**src/rtl/bound_flasher_pkg.sv**
```systemverilog
// Shared definitions for the bound flasher and its receive-side lamp monitor.
package bound_flasher_pkg;

  localparam int unsigned MX_LP_DEF = 16;

  typedef enum logic [1:0] {
    DIR_IDLE = 2'b00,
    DIR_RISE = 2'b01,
    DIR_FALL = 2'b10
  } dir_e;

endpackage

```
**src/rtl/lamp_therm_decode.sv**
```systemverilog
// Thermometer decode of the lamp bus: legal when the lit lamps are a contiguous run from lamp 0.
module lamp_therm_decode #(
  parameter int unsigned MX_LP = 16,
  parameter int unsigned LVL_W = 5
) (
  input  logic [MX_LP-1:0] lamp_in,
  output logic             legal,
  output logic [LVL_W-1:0] level
);

  logic [MX_LP:0] ext;

  always_comb begin
    ext   = {1'b0, lamp_in};
    // A value of the form 2^n-1 has no bit in common with its successor.
    legal = ((ext & (ext + {{MX_LP{1'b0}}, 1'b1})) == '0);
    level = '0;
    for (int i = 0; i < MX_LP; i++) begin
      level = level + LVL_W'(lamp_in[i]);
    end
  end

endmodule

```
**src/rtl/bound_lamp_monitor.sv**
```systemverilog
// Passive lamp-bus monitor: tracks level, ramp direction, turnarounds, sequence completion and
// malformed samples of the bound flasher output.
module bound_lamp_monitor
  import bound_flasher_pkg::*;
#(
  parameter int unsigned MX_LP = MX_LP_DEF,
  parameter int unsigned LVL_W = 5,
  parameter int unsigned QUIET = 4,
  parameter int unsigned CNT_W = 8
) (
  input  logic             clk,
  input  logic             rst,
  input  logic [MX_LP-1:0] lamp_in,
  output logic [LVL_W-1:0] level,
  output logic [1:0]       dir,
  output logic             turn_pulse,
  output logic [LVL_W-1:0] turn_level,
  output logic [CNT_W-1:0] turn_count,
  output logic             seq_done,
  output logic [CNT_W-1:0] seq_count,
  output logic             err_pattern,
  output logic             err_step
);

  localparam int unsigned QW = $clog2(QUIET + 1);

  logic             legal;
  logic [LVL_W-1:0] lvl;

  lamp_therm_decode #(
    .MX_LP (MX_LP),
    .LVL_W (LVL_W)
  ) u_decode (
    .lamp_in (lamp_in),
    .legal   (legal),
    .level   (lvl)
  );

  dir_e             dir_q, dir_d;
  logic [LVL_W-1:0] level_q, level_d;
  logic [LVL_W-1:0] turn_level_q, turn_level_d;
  logic [CNT_W-1:0] turn_count_q, turn_count_d;
  logic [CNT_W-1:0] seq_count_q, seq_count_d;
  logic [QW-1:0]    quiet_q, quiet_d;
  logic             active_q, active_d;
  logic             turn_pulse_q, turn_pulse_d;
  logic             seq_done_q, seq_done_d;
  logic             err_pattern_q, err_pattern_d;
  logic             err_step_q, err_step_d;
  logic [LVL_W-1:0] diff;
  logic [CNT_W-1:0] turn_inc;
  logic             turn;

  always_comb begin
    dir_d         = dir_q;
    level_d       = level_q;
    turn_level_d  = turn_level_q;
    turn_count_d  = turn_count_q;
    seq_count_d   = seq_count_q;
    quiet_d       = quiet_q;
    active_d      = active_q;
    err_pattern_d = err_pattern_q;
    err_step_d    = err_step_q;
    turn_pulse_d  = 1'b0;
    seq_done_d    = 1'b0;
    turn          = 1'b0;
    diff          = (lvl > level_q) ? (lvl - level_q) : (level_q - lvl);
    turn_inc      = (turn_count_q == '1) ? turn_count_q : turn_count_q + CNT_W'(1);

    if (!legal) begin
      err_pattern_d = 1'b1;
    end else begin
      level_d = lvl;
      if (diff > LVL_W'(1)) begin
        err_step_d = 1'b1;
      end
      unique case (dir_q)
        DIR_IDLE: begin
          if (lvl != '0) begin
            dir_d    = DIR_RISE;
            active_d = 1'b1;
            // Short gap inside an active sequence is a valley at zero, not a new sequence.
            if (active_q && (quiet_q < QW'(QUIET))) begin
              turn         = 1'b1;
              turn_level_d = '0;
            end
          end else if (quiet_q < QW'(QUIET)) begin
            quiet_d = quiet_q + QW'(1);
            if ((quiet_d == QW'(QUIET)) && active_q) begin
              seq_done_d   = 1'b1;
              seq_count_d  = (seq_count_q == '1) ? seq_count_q : seq_count_q + CNT_W'(1);
              turn_count_d = '0;
              active_d     = 1'b0;
            end
          end
        end
        DIR_RISE: begin
          if (lvl == '0) begin
            dir_d   = DIR_IDLE;
            quiet_d = '0;
          end else if (lvl < level_q) begin
            dir_d        = DIR_FALL;
            turn         = 1'b1;
            turn_level_d = level_q;
          end
        end
        DIR_FALL: begin
          if (lvl == '0) begin
            dir_d   = DIR_IDLE;
            quiet_d = '0;
          end else if (lvl > level_q) begin
            dir_d        = DIR_RISE;
            turn         = 1'b1;
            turn_level_d = level_q;
          end
        end
        default: dir_d = DIR_IDLE;
      endcase
      if (turn) begin
        turn_pulse_d = 1'b1;
        turn_count_d = turn_inc;
      end
    end
  end

  always_ff @(posedge clk) begin
    if (rst) begin
      dir_q         <= DIR_IDLE;
      level_q       <= '0;
      turn_level_q  <= '0;
      turn_count_q  <= '0;
      seq_count_q   <= '0;
      quiet_q       <= '0;
      active_q      <= 1'b0;
      turn_pulse_q  <= 1'b0;
      seq_done_q    <= 1'b0;
      err_pattern_q <= 1'b0;
      err_step_q    <= 1'b0;
    end else begin
      dir_q         <= dir_d;
      level_q       <= level_d;
      turn_level_q  <= turn_level_d;
      turn_count_q  <= turn_count_d;
      seq_count_q   <= seq_count_d;
      quiet_q       <= quiet_d;
      active_q      <= active_d;
      turn_pulse_q  <= turn_pulse_d;
      seq_done_q    <= seq_done_d;
      err_pattern_q <= err_pattern_d;
      err_step_q    <= err_step_d;
    end
  end

  assign level       = level_q;
  assign dir         = dir_q;
  assign turn_pulse  = turn_pulse_q;
  assign turn_level  = turn_level_q;
  assign turn_count  = turn_count_q;
  assign seq_done    = seq_done_q;
  assign seq_count   = seq_count_q;
  assign err_pattern = err_pattern_q;
  assign err_step    = err_step_q;

endmodule

```
**config.mk**
```make
export PLATFORM = ihp-sg13g2
export DESIGN_NAME = bound_lamp_monitor
export DESIGN_NICKNAME = d
export VERILOG_FILES = /design/src/rtl/bound_flasher_pkg.sv /design/src/rtl/lamp_therm_decode.sv /design/src/rtl/bound_lamp_monitor.sv
export SDC_FILE = /design/constraint.sdc
export NUM_CORES = 1
export LEC_CHECK = 0
export BUFFER_PORTS_ARGS = -buffer_cell sg13g2_buf_2
export CORE_MARGIN = 24
export CORE_UTILIZATION = 40
export CTS_CLUSTER_SIZE = 6
export DETAILED_ROUTE_END_ITERATION = 8
export MAX_ROUTING_LAYER = Metal4
export REMOVE_ABC_BUFFERS = 1
export SETUP_SLACK_MARGIN = 0.15
export SYNTH_ARGS = -nofsm -noshare
export SYNTH_HDL_FRONTEND = slang
export SYNTH_SLANG_ARGS = --single-unit
```
**constraint.sdc**
```tcl
create_clock -name clk -period 3 [get_ports clk]
set_input_delay 0.15 -clock clk [delete_from_list [all_inputs] [get_ports clk]]
set_output_delay 0.15 -clock clk [all_outputs]
set_load 0.1 [all_outputs]
```
**Yosys cells after proc, flatten, opt, wreduce, memory -nomap -nowiden**

Index checks and enable logic that the tools add are counted.

- Bits in writable memories: 0
- Flip-flop bits (word level): 36
- Bits in latches: 0
- Memories kept: 0
- Bits in read-only memories: 0
- Bits of input ports: 18
- Word-level logic and storage cells: 120

- Reduce and logical (&&, ||, !) cells: 23
- $mul: 0
- Mux-type cells: 37
- Order comparisons: 4
- Divide/modulo/power cells: 0
- Bitwise logic cells: 6
- Eq/ne operators: 18
- Add/sub/neg operators: 21
- Shifts and indexed selects: 0

Operator list:

| cell | count |
|---|---|
| $add A5 B1 Y5 | 14 |
| $mux W8 | 6 |
| $mux W5 | 7 |
| $ne A2 B2 Y1 const B | 9 |
| $add A16 B1 Y17 const B | 1 |
| $and A16 B17 Y17 | 1 |
| $logic_not A17 Y1 | 1 |
| $add A8 B1 Y8 const B | 2 |
| $eq A8 B8 Y1 const B | 2 |
| $pmux W5 S3 | 1 |
| $mux W1 | 12 |
| $reduce_and A6 Y1 | 2 |
| $reduce_bool A2 Y1 | 6 |
| $mux W2 | 5 |
| $sub A5 B5 Y5 | 2 |
| $mux W3 | 3 |
| $reduce_and A4 Y1 | 2 |
| $reduce_and A8 Y1 | 1 |
| $ne A3 B3 Y1 const B | 2 |
| $pmux W2 S3 | 1 |
| $pmux W3 S2 | 1 |
| $gt A5 B1 Y1 const B | 1 |
| $gt A5 B5 Y1 | 1 |
| $logic_not A5 Y1 | 1 |
| other kinds (18) | 25 |

**Logic depth before layout (Yosys ltp)**

Gate-level depths: netlist of the first run.

- Word-level depth: 22
- Gate-level depth with buffers: 23

**Cells and area by module**

Synthesis of the first run repeated with hierarchy kept, for this count alone.

- Cell total of the unflattened synthesis: 438
- Area total of the unflattened synthesis: 5711.2 µm²

By module, submodules not included:

| module | instances | cells each | seq. area each (µm²) | area an instance (µm²) |
|---|---|---|---|---|
| bound_lamp_monitor | 1 | 284 | 1763.6 | 4169.2 |
| lamp_therm_decode | 1 | 154 | 0.0 | 1542.1 |

**Worst setup path before layout of the first run**

OpenSTA, ideal clock, no wires.

- Kind: input to register
- Start point: input port lamp_in[2]
- End point: register turn_count_q[4], in the netlist turn_count[4]
- Stages on the path: 22
- Required time: 2.877 ns
- Arrival time: 2.841 ns
- Path slack: 0.036 ns
- Path through: buf_8 > xor2_1 > xnor2_1 > xor2_1 > xnor2_1 > a21o_2 > nor2b_2 > a21o_2 > buf_8 > a221oi_1 > buf_2 > xnor2_1 > a21oi_1 > a221oi_1 > buf_4 > nand4_1 > and3_1 > buf_8 > buf_16 > nor4_2 > a21oi_1 > nor2_2

- Word-level cells in the longest chain between the ends: 21

Ends and longest elaborated chain:

| item | line | RTL |
|---|---|---|
| start: declaration | bound_lamp_monitor.sv:13 | `input logic [MX_LP-1:0] lamp_in,` |
| $add A5 B1 Y5 (14 in series) | lamp_therm_decode.sv:19 | `level = level + LVL_W'(lamp_in[i]);` |
| $gt A5 B5 Y1 / $lt A5 B5 Y1 (equally long branches) | bound_lamp_monitor.sv:111, bound_lamp_monitor.sv:101 |  |
| $mux W1 (on tied branches) | bound_lamp_monitor.sv:111, bound_lamp_monitor.sv:101 |  |
| $mux W1 (on tied branches) | bound_lamp_monitor.sv:108, bound_lamp_monitor.sv:98 |  |
| $pmux W1 S3 | bound_lamp_monitor.sv:77 | `unique case (dir_q)` |
| $mux W1 | bound_lamp_monitor.sv:70 | `if (!legal) begin` |
| $ne A2 B1 Y1 (no source line), or another cell as far along | n/a |  |
| $reduce_and A6 Y1 (no source line) | n/a |  |
| end signal: assignment | bound_lamp_monitor.sv:143 | `turn_count_q <= turn_count_d;` |
| end: declaration | bound_lamp_monitor.sv:42 | `logic [CNT_W-1:0] turn_count_q, turn_count_d;` |

Several ways; a longest one is shown, not always the timed one. The select of a mux whose other input is x is not followed.
A chain may end at the register's enable or synchronous reset.

**Worst setup path after layout of the first run**

- Start point: input port lamp_in[0]
- End point: register turn_pulse_q, in the netlist turn_pulse

- Word-level cells in the longest chain between the ends: 21

Ends and longest elaborated chain:

| item | line | RTL |
|---|---|---|
| $add A1 B1 Y2 | lamp_therm_decode.sv:19 |  |
| $add A5 B1 Y5 (14 in series) | lamp_therm_decode.sv:19 |  |
| $gt A5 B5 Y1 / $lt A5 B5 Y1 (equally long branches) | bound_lamp_monitor.sv:111, bound_lamp_monitor.sv:101 |  |
| $mux W1 (on tied branches) | bound_lamp_monitor.sv:111, bound_lamp_monitor.sv:101 |  |
| $mux W1 (on tied branches) | bound_lamp_monitor.sv:108, bound_lamp_monitor.sv:98 |  |
| $pmux W1 S3 | bound_lamp_monitor.sv:77 |  |
| $mux W1 | bound_lamp_monitor.sv:70 |  |
| $mux W1 | bound_lamp_monitor.sv:119 | `if (turn) begin` |
| end signal: assignment | bound_lamp_monitor.sv:147 | `turn_pulse_q <= turn_pulse_d;` |
| end: declaration | bound_lamp_monitor.sv:46 | `logic turn_pulse_q, turn_pulse_d;` |

Several ways; a longest one is shown, not always the timed one. The select of a mux whose other input is x is not followed.

==> impl_summary.txt, run 1 <==
----------------------------------------------------
[Floorplan]
  Area inside the core boundary ... 13300 µm²
  Starting utilization of the core area ... 41.6%
  DIE HEIGHT ... 166 µm
  Die area ... 27400 µm²
  Tap Cells ... 0
  Io pins ... 50
  Row cnt ... 30
  X dimension of the die ... 166 µm

[Timing]
  Slew Viols, Final ... 0
  Worst Hold Slack ... 0.130 ns
  Max frequency ... 369 MHz
  Transition time of the tightest slew-check pin ... 0.229 ns
  Unrepaired setup endpoints after global routing ... yes
  Worst slew margin relative to its limit ... 90.9%
  Final critical path time including I/O delays and setup ... 2.71 ns
  Clock skew ... 0.00744 ns
  Endpoints failing hold ... 0
  Number of max-fanout violations in the final report ... 0
  Final clock period utilization by the worst path ... 90.4%
  Final setup violating endpoints ... 0

[Routing]
  Metal3 WL ... 4.53 mm
  Via density ... 5.46
  Detailed-route wire length per cell ... 20.3 µm
  Antenna-violating nets left ... 0
  Metal4 WL post-DR ... 203 µm
  Length of the first detailed-routing pass in iterations ... 4
  DRT Metal2 WL ... 6.13 mm
  Iteration-0 DRC Markers ... 134
  Drc violations ... 0
  Detailed-route via count ... 2929
  DRT Wirelength ... 10.9 mm

[Final layout]
  Number of fillers in the final layout ... 858
  Post-route non-filler standard cell count ... 536
  Layout net count ... 552
  Share of post-route cells with drive strength above 1 ... 17.9%
  Layout overhead on the synthesized area ... 18.2%
  Commonest non-fill, non-tap cell in the layout ... sg13g2_buf_2
  Number of antenna repair diodes ... 0
  Highest-count cells in the layout ignoring fill and taps ... sg13g2_buf_2, sg13g2_buf_1, sg13g2_nor2_1

[Flow run]
  Max capacitance violation total ... 0

[Setup path]
  Slack of the worst reg-to-reg path ... 1.12 ns
  CP startpoint kind ... input pin
  Start-to-end type of the worst setup path ... in -> reg
  Crit path top cell by count ... sg13g2_buf_1
  Highest fanout seen on the critical path ... 5
  Slowest cell on the critical path ... sg13g2_nand4_1
  Buffer and inverter count on the worst path ... 8
  Peak per-stage delay on the critical path ... 0.23 ns
  Critical path data required time ... 3.09 ns
  Kind of cell adding the most delay to the critical path ... XOR/XNOR gates
  Reg2Reg Capture Point ... turn_pulse
  Reg-to-reg critical path startpoint ... level[1]
  Crit path launch ... lamp_in[0]
  Worst Reg-to-Reg Cells ... 13
  Ordered list of cells on the worst path ... buf_2 -> xnor2_1 -> xnor2_1 -> buf_2 -> o21ai_1 -> nand2_2 -> xnor2_1 -> xor2_1 -> xnor2_1 -> buf_1 -> mux2_1 -> o21ai_1 -> buf_2 -> nand3_1 -> a221oi_1 -> nand4_1 -> and3_2 -> buf_1 -> buf_1 -> buf_1 -> buf_1 -> nor3_1
  Arrival time at the worst endpoint ... 2.80 ns
  Nature of the critical path endpoint ... flop

[Yosys]
  Average cell area after synthesis ... 13.7 µm²
  Cells taking the most area after synthesis ... sg13g2_dfrbpq_1, sg13g2_a21oi_1, sg13g2_xnor2_1
  Instance count of the mapped netlist ... 404
  Area fraction of the dominant cell type after synthesis ... 31.9%
  Netlist area before placement ... 5530 µm²
  #FFs+latches synth ... 36
  Count of distinct cell types in the synthesized netlist ... 37
  Most used flip-flop cell after synthesis ... sg13g2_dfrbpq_1
  Largest area contributor in the netlist ... sg13g2_dfrbpq_1
  Proportion of synthesized chip area in sequential cells ... 31.9%
  Yosys warns ... 1

[Global routing]
  Overflow left after global routing ... 0
  First-pass GRT wire length ... 17.0 mm
  Vias in the first global route ... 2937
  Number of antenna violations at the first check in global routing ... 0
  Maximum number of pins on one net before global-route repair ... 9
  Combined global-route utilization of all metal layers ... 7.36%

[Hold path]
  Hold depth ... 2
  Worst Hold Class ... in -> reg
  Launch point of the worst hold path ... rst
  Worst hold endpoint ... turn_count[6]

[Power]
  Overall power consumption ... 0.00155 W
  Power per standard cell area ... 238 nW/µm²
  Leakage power total ... 436 nW
  Worst vdd ir ... 5.49 mV

[Clocking]
  Root buffer selected by CTS ... sg13g2_buf_4
  Clock edge transition at the registers on the reported setup and hold paths ... 0.04 ns
  Post-CTS Hold Buffers ... 0
  Clock network latency to the later pin of the worst-skew pair ... 0.22 ns
  Clock tree from TritonCTS ... done
  Sink Count ... 36
  Max H-tree Level ... 3
  Number of buffers added by the clock tree synthesis step ... 9
  Maximum buffer depth of the clock tree ... 2

[Place]
  Cell count after placement ... 496
  RePlAce Congestion ... 0.599
  Half-perimeter wire length of the detailed placement result ... 8.59 mm
  Number of I/O port buffers ... 49

[Run status]
  Outcome ... finished clean

----------------------------------------------------
-- area by class of cell --
class,count,area (µm²),area share [%]
Clock inverter,4,21.8,0.333
Inverter,24,131,2.00
Timing Repair Buffer,115,967,14.8
Clock buffer,9,131,2.00
Tie cell,36,261,4.00
Sequential cell,36,1760,27.0
Multi-Input combinational cell,312,3260,49.9
-- Yosys cell counts (all sizes together), types with 12 or more instances --
cell type,n
a21o,12
a21oi,44
buf,31
dfrbpq,36
inv,24
nand2,37
nand2b,14
nand3,18
nor2,48
o21ai,30
xnor2,25
xor2,17
-- through the flow --
step,utilization (%),area (µm²),setup slack (ns),setup TNS (ns)
floorplan,-,5390,-0.184,-1.27
global placement,46.1,6120,0.00299,0
finish,49.2,6530,0.288,0
detailed placement,46.1,6120,-0.0751,-0.335
global route,49.2,6530,0.0893,0
CTS,47.2,6270,0.163,0
-- cell families after synthesis --
family | count (synthesis) | synth area share [%]
flops | 36 | 31.9
xor+xnor | 42 | 11.0
buf+inv | 55 | 9.49
simple gates | 164 | 27.2
compound gates | 99 | 17.9
mux | 7 | 2.33
other cells | 1 | 0.131
-- where the power goes --
part	internal [W]	switching, W	total [W]
registers	0.000654	0.00000268	0.000656
clock network	0.000114	0.000112	0.000227
logic	0.000305	0.000365	0.000671
total	0.00107	0.000481	0.00155
-- state kept, by name, summed over array words and instances, names as in the netlist --
name / cells
seq_count: 8
turn_count: 8
level: 5
turn_level: 5
quiet_q: 3
dir: 2
active_q: 1
err_pattern: 1
err_step: 1
seq_done: 1
turn_pulse: 1
-- routing by layer --
layer	track usage, %	part of all wire [%]	vias to the layer above
Metal1	-	-	1613
Metal5	-	0	-
Metal2	13.5	56	1275
Metal3	8.32	42	41
Metal4	0	1.9	0
-- timing repair --
item / in CTS / in global routing
hold endpoints to repair: 0 / 0
endpoints found under the setup margin: 0 / 16
gates resized for setup: 0 / 16
setup buffers: 0 / 27
-- worst max path at each step --
stage	to	slack (ns)	depth (start not counted)
detailed placement	turn_count[0]	-0.08	20
finish	turn_pulse	0.29	22
floorplan	turn_count[0]	-0.18	16
global route	turn_pulse	0.09	23
global placement	turn_count[0]	0.003	19
CTS	turn_count[0]	0.16	20
Power figures use the tool's default switching activity.
==> inputs of run 2 (changes only) <==
--- a/config.mk
+++ b/config.mk
@@ -5,10 +5,11 @@
 export SDC_FILE = /design/constraint.sdc
 export NUM_CORES = 1
 export LEC_CHECK = 0
+export ABC_AREA = 1
 export BUFFER_PORTS_ARGS = -buffer_cell sg13g2_buf_2
 export CORE_MARGIN = 24
 export CORE_UTILIZATION = 40
-export CTS_CLUSTER_SIZE = 6
+export CTS_CLUSTER_SIZE = 5
 export DETAILED_ROUTE_END_ITERATION = 8
 export MAX_ROUTING_LAYER = Metal4
 export REMOVE_ABC_BUFFERS = 1
==> impl_summary.txt, run 2 <==
----------------------------------------------------
[Setup path]
  CP startpoint kind ... input pin
  Kind of cell adding the most delay to the critical path ... simple AND/OR/NAND/NOR gates
  Slowest cell on the critical path ... sg13g2_nor2b_2
  Nature of the critical path endpoint ... flop
  Buffer and inverter count on the worst path ... 8
  Arrival time at the worst endpoint ... 2.93 ns
  Peak per-stage delay on the critical path ... 0.18 ns
  Crit path top cell by count ... sg13g2_nand2_2
  Critical path data required time ... 3.10 ns
  Start-to-end type of the worst setup path ... in -> reg
  Highest fanout seen on the critical path ... 4

[Clocking]
  Number of buffers added by the clock tree synthesis step ... 9
  Clock network latency to the later pin of the worst-skew pair ... 0.23 ns
  Post-CTS Hold Buffers ... 0
  Maximum buffer depth of the clock tree ... 2
  Max H-tree Level ... 3
  Sink Count ... 36
  Clock edge transition at the registers on the reported setup and hold paths ... 0.04 ns
  Clock tree from TritonCTS ... done
  Root buffer selected by CTS ... sg13g2_buf_4

[Routing]
  Via density ... 5.28
  Length of the first detailed-routing pass in iterations ... 4
  Detailed-route via count ... 2941
  DRT Wirelength ... 11.0 mm
  Antenna-violating nets left ... 0
  Detailed-route wire length per cell ... 19.7 µm
  Iteration-0 DRC Markers ... 126
  Drc violations ... 0

[Timing]
  Worst setup margin ... 0.172 ns
  Max frequency ... 354 MHz
  Unrepaired setup endpoints after global routing ... yes
  Endpoints failing hold ... 0
  Number of max-fanout violations in the final report ... 0
  Final critical path time including I/O delays and setup ... 2.83 ns
  Setup TNS ... 0 ns
  Final setup violating endpoints ... 0
  Worst slew margin relative to its limit ... 89.5%
  Final clock period utilization by the worst path ... 94.3%
  Clock skew ... 0.00716 ns
  Transition time of the tightest slew-check pin ... 0.264 ns
  Slew Viols, Final ... 0

[Yosys]
  #FFs+latches synth ... 36
  Most used flip-flop cell after synthesis ... sg13g2_dfrbpq_1
  Most instantiated library cell after synthesis ... sg13g2_nand2_1
  Area fraction of the dominant cell type after synthesis ... 35.8%
  Netlist area before placement ... 4920 µm²
  List of most frequent post-synthesis cells ... sg13g2_nand2_1, sg13g2_inv_1, sg13g2_nor2_1
  Average cell area after synthesis ... 11.8 µm²
  Instance count of the mapped netlist ... 417
  Proportion of synthesized chip area in sequential cells ... 35.8%
  Yosys warns ... 1
  Count of distinct cell types in the synthesized netlist ... 30
  Largest area contributor in the netlist ... sg13g2_dfrbpq_1
  Cells taking the most area after synthesis ... sg13g2_dfrbpq_1, sg13g2_nand2_1, sg13g2_a21oi_1

[Global routing]
  Maximum number of pins on one net before global-route repair ... 9
  Number of antenna violations at the first check in global routing ... 0
  Overflow left after global routing ... 0
  Vias in the first global route ... 2899
  First-pass GRT wire length ... 16.5 mm
  Combined global-route utilization of all metal layers ... 7.66%

[Power]
  Worst vdd ir ... 3.40 mV
  Leakage power total ... 357 nW
  Overall power consumption ... 0.00137 W
  Power per standard cell area ... 215 nW/µm²

[Flow run]
  Max capacitance violation total ... 0

[Floorplan]
  X dimension of the die ... 159 µm
  Starting utilization of the core area ... 42.0%
  Row cnt ... 28
  Io pins ... 50
  Die area ... 25300 µm²
  Tap Cells ... 0
  Area inside the core boundary ... 11700 µm²
  DIE HEIGHT ... 159 µm

[Place]
  Number of I/O port buffers ... 49
  Worst slack at placement ... -0.0275 ns
  Half-perimeter wire length of the detailed placement result ... 8.19 mm
  Cell count after placement ... 507
  RePlAce Congestion ... 0.626

[Final layout]
  Commonest non-fill, non-tap cell in the layout ... sg13g2_nand2_1
  Share of post-route cells with drive strength above 1 ... 21.9%
  Highest-count cells in the layout ignoring fill and taps ... sg13g2_nand2_1, sg13g2_inv_1, sg13g2_buf_2
  Number of fillers in the final layout ... 720
  Layout overhead on the synthesized area ... 29.7%
  Number of antenna repair diodes ... 0
  Layout net count ... 573
  Post-route non-filler standard cell count ... 557

[Run status]
  Outcome ... finished clean

[Hold path]
  Worst Hold Class ... in -> reg

----------------------------------------------------
[run 2: path summary, 6_finish.rpt]
kind | start | endpoint | slack, ns | cells past startpoint
worst max-delay path | lamp_in[0] | turn_count[2] | 0.17 | 29
worst min-delay path | rst | turn_count[6] | 0.12 | 2
worst max register to register | dir[0] | seq_count[6] | 1.36 | 14
worst min register to register | quiet_q[1] | quiet_q[1] | 0.28 | 2
[run 2: final cells by class]
cell class	count	area, µm²	share of cell area, %
Tie cell	36	261	4.09
Multi-Input combinational cell	309	2890	45.2
Inverter	64	357	5.60
Timing Repair Buffer	99	962	15.1
Clock inverter	4	21.8	0.341
Sequential cell	36	1760	27.6
Clock buffer	9	131	2.05
[run 2: cells by family (layout without fill, tap and decap cells)]
| group | Yosys count | in the layout | share of synthesized area, % |
|---|---|---|---|
| buffers and inverters | 71 | 176 | 8.36 |
| flip-flops | 36 | 36 | 35.8 |
| AND/OR/NAND/NOR | 226 | 226 | 38.1 |
| XOR/XNOR | 17 | 17 | 5.01 |
| AO/OA/AOI/OAI | 66 | 66 | 12.6 |
| other | 1 | 36 | 0.147 |
[run 2: metal layers]
metal	global-route usage, %	wire length [µm]	vias up
Metal5	-	0	-
Metal4	0	386	0
Metal3	9.38	4760	61
Metal2	13.1	5820	1279
Metal1	-	-	1601
[run 2: where the power goes]
| group | switching, W | internal (W) | total, W |
|---|---|---|---|
| combinational | 0.000279 | 0.000206 | 0.000485 |
| clock | 0.000118 | 0.000114 | 0.000232 |
| sequential | 0.00000231 | 0.000653 | 0.000655 |
[run 2: through the flow]
step | hold slack (ns) | util, % | instance area, µm²
floorplan | 0.203 | - | 5120
global placement | 0.275 | 48.2 | 5660
detailed placement | 0.277 | 48.2 | 5660
CTS | 0.0965 | 49.5 | 5810
global route | 0.0981 | 54.4 | 6380
finish | 0.118 | 54.4 | 6380
[run 2: worst reg2reg max path: cells and delay by family (launching register included)]
kind,cells,stage delay (ns)
simple gates,10,0.98
flops,1,0.23
buf+inv,3,0.18
compound gates,1,0.10
[run 2: what timing repair did]
item                       4_1_cts  5_1_grt
setup endpoints to repair        0       22
resized for setup                0       54
setup buffers                    0       37
hold endpoints to repair         0        0
==> inputs of run 3 (changes only) <==
--- a/config.mk
+++ b/config.mk
@@ -12,6 +12,7 @@
 export CTS_CLUSTER_SIZE = 5
 export DETAILED_ROUTE_END_ITERATION = 8
 export MAX_ROUTING_LAYER = Metal4
+export PLACE_DENSITY = 0.59
 export REMOVE_ABC_BUFFERS = 1
 export SETUP_SLACK_MARGIN = 0.15
 export SYNTH_ARGS = -nofsm -noshare
==> impl_summary.txt, run 3 (synthesized netlist as in run 2, its figures left out) <==
----------------------------------------------------
[Timing]
  Transition time of the tightest slew-check pin ... 0.237 ns
  Endpoints failing hold ... 0
  Final critical path time including I/O delays and setup ... 2.75 ns
  Final setup violating endpoints ... 0
  Worst Hold Slack ... 0.103 ns
  Slew Viols, Final ... 0
  Unrepaired setup endpoints after global routing ... yes
  Clock skew ... 0.00966 ns
  Max frequency ... 364 MHz
  Final clock period utilization by the worst path ... 91.5%
  Worst slew margin relative to its limit ... 90.6%
  Number of max-fanout violations in the final report ... 0

[Routing]
  Detailed-route wire length per cell ... 18.6 µm
  Via density ... 5.19
  Metal3 WL ... 4.36 mm
  Length of the first detailed-routing pass in iterations ... 4
  DRT Metal2 WL ... 5.38 mm
  Metal4 WL post-DR ... 282 µm
  Iteration-0 DRC Markers ... 111
  DRT Wirelength ... 10.0 mm
  Antenna-violating nets left ... 0
  Detailed-route via count ... 2803
  Drc violations ... 0

[Setup path]
  Kind of cell adding the most delay to the critical path ... simple AND/OR/NAND/NOR gates
  CP startpoint kind ... input pin
  Buffer and inverter count on the worst path ... 5
  Crit path top cell by count ... sg13g2_nand3_1
  Start-to-end type of the worst setup path ... in -> reg
  Total number of cells along the worst setup path ... 28
  Critical path data required time ... 3.11 ns
  Worst Reg-to-Reg Cells ... 14
  Arrival time at the worst endpoint ... 2.85 ns
  Peak per-stage delay on the critical path ... 0.18 ns
  Highest fanout seen on the critical path ... 5
  Nature of the critical path endpoint ... flop
  Slowest cell on the critical path ... sg13g2_nor2b_2

[Global routing]
  Metal2 Track Usage GR ... 13.2%
  Combined global-route utilization of all metal layers ... 7.36%
  Vias in the first global route ... 2737
  Number of antenna violations at the first check in global routing ... 0
  Overflow left after global routing ... 0
  Metal4 demand-to-capacity share in global routing ... 0.0176%
  First-pass GRT wire length ... 15.8 mm
  Metal3 Resource Use GR ... 8.53%
  Busiest metal layer after global routing ... Metal2
  Maximum number of pins on one net before global-route repair ... 9

[Clocking]
  Clock tree from TritonCTS ... done
  Clock edge transition at the registers on the reported setup and hold paths ... 0.04 ns
  Sink Count ... 36
  Number of buffers added by the clock tree synthesis step ... 9
  Maximum buffer depth of the clock tree ... 2
  Post-CTS Hold Buffers ... 0
  Max H-tree Level ... 3
  Clock network latency to the later pin of the worst-skew pair ... 0.23 ns
  Root buffer selected by CTS ... sg13g2_buf_4

[Power]
  Sequential cell fraction of total power ... 50.0%
  Comb pwr share ... 32.2%
  Power per standard cell area ... 214 nW/µm²
  Worst vdd ir ... 2.08 mV
  Share of power burned in the clock network ... 17.8%
  Fraction of power spent switching nets ... 27.6%
  Internal power ... 0.000947 W
  Net load switching power ... 0.000361 W
  Leakage power total ... 371 nW

[Final layout]
  Highest-count cells in the layout ignoring fill and taps ... sg13g2_nand2_1, sg13g2_inv_1, sg13g2_buf_2
  Layout net count ... 556
  Share of post-route cells with drive strength above 1 ... 18.5%
  Layout overhead on the synthesized area ... 24.2%
  Commonest non-fill, non-tap cell in the layout ... sg13g2_nand2_1
  Number of antenna repair diodes ... 0
  Non-Filler Cell Area, Final ... 6110 µm²
  Core Util, Final ... 52.1%
  Number of fillers in the final layout ... 733

[Floorplan]
  Area inside the core boundary ... 11700 µm²
  Io pins ... 50
  Die area ... 25300 µm²
  Tap Cells ... 0
  DIE HEIGHT ... 159 µm
  Row cnt ... 28
  Starting utilization of the core area ... 42.0%
  X dimension of the die ... 159 µm

[Run status]
  Outcome ... finished clean

[Place]
  RePlAce Congestion ... 0.603
  Half-perimeter wire length of the detailed placement result ... 8.10 mm
  Number of I/O port buffers ... 49
  Placed Instance Area ... 5680 µm²

[Hold path]
  Worst Hold Class ... in -> reg
  Hold depth ... 2

[Flow run]
  Max capacitance violation total ... 0

----------------------------------------------------
## run 3: cell count changes in the layout (fill, tap and decap cells not counted), moves of 3 or more
cell,before,now
sg13g2_nand2_2,22,15
sg13g2_buf_1,38,26
sg13g2_nand2_1,71,78
sg13g2_a21oi_2,11,5
sg13g2_buf_4,12,9
sg13g2_a21oi_1,35,41
sg13g2_buf_8,3,0
## run 3: final timing paths
path	from	slack, ns	end
hold / removal	rst	0.10	turn_count[5]
hold reg to reg	quiet_q[1]	0.28	quiet_q[1]
setup / recovery	lamp_in[0]	0.25	turn_count[2]
setup reg to reg	dir[0]	1.37	seq_count[6]
## run 3: timing repair
item / in CTS / in global routing
setup buffers: 0 / 17
resized for setup: 0 / 28
hold endpoints to repair: 0 / 0
setup endpoints to repair: 0 / 19
## run 3: metrics by stage
step	power [W]	instances	setup slack (ns)	TNS (ns)
floorplan	0.000958	445	0.267	0
global placement	0.00103	510	0.0316	0
detailed placement	0.00103	510	-0.0631	-0.171
CTS	0.00127	523	0.182	0
global route	0.00139	540	-0.00712	-0.0101
finish	0.00131	540	0.254	0
## run 3: final cells by class
cell class | count | area, µm² | share of cell area [%]
clock buffer | 9 | 131 | 2.14
clock inverter | 4 | 21.8 | 0.356
inverter | 64 | 354 | 5.79
multi-input combinational | 309 | 2810 | 46.0
sequential | 36 | 1760 | 28.8
tie | 36 | 261 | 4.27
timing repair buffer | 82 | 769 | 12.6
## run 3: routing by layer
layer   share of wire, %  vias up
Metal2                54     1198
Metal5                 0        -
Metal4               2.8        0
Metal3                44       37
Metal1                 -     1568
## run 3: power by group through the flow
stage	sequential, W	clock, W	combinational [W]
finish	0.000655	0.000233	0.000421
global route	0.000654	0.000265	0.000472
CTS	0.000654	0.000244	0.000369
detailed placement	0.000663	0	0.000368
global placement	0.000663	0	0.000365
floorplan	0.000668	0	0.000290
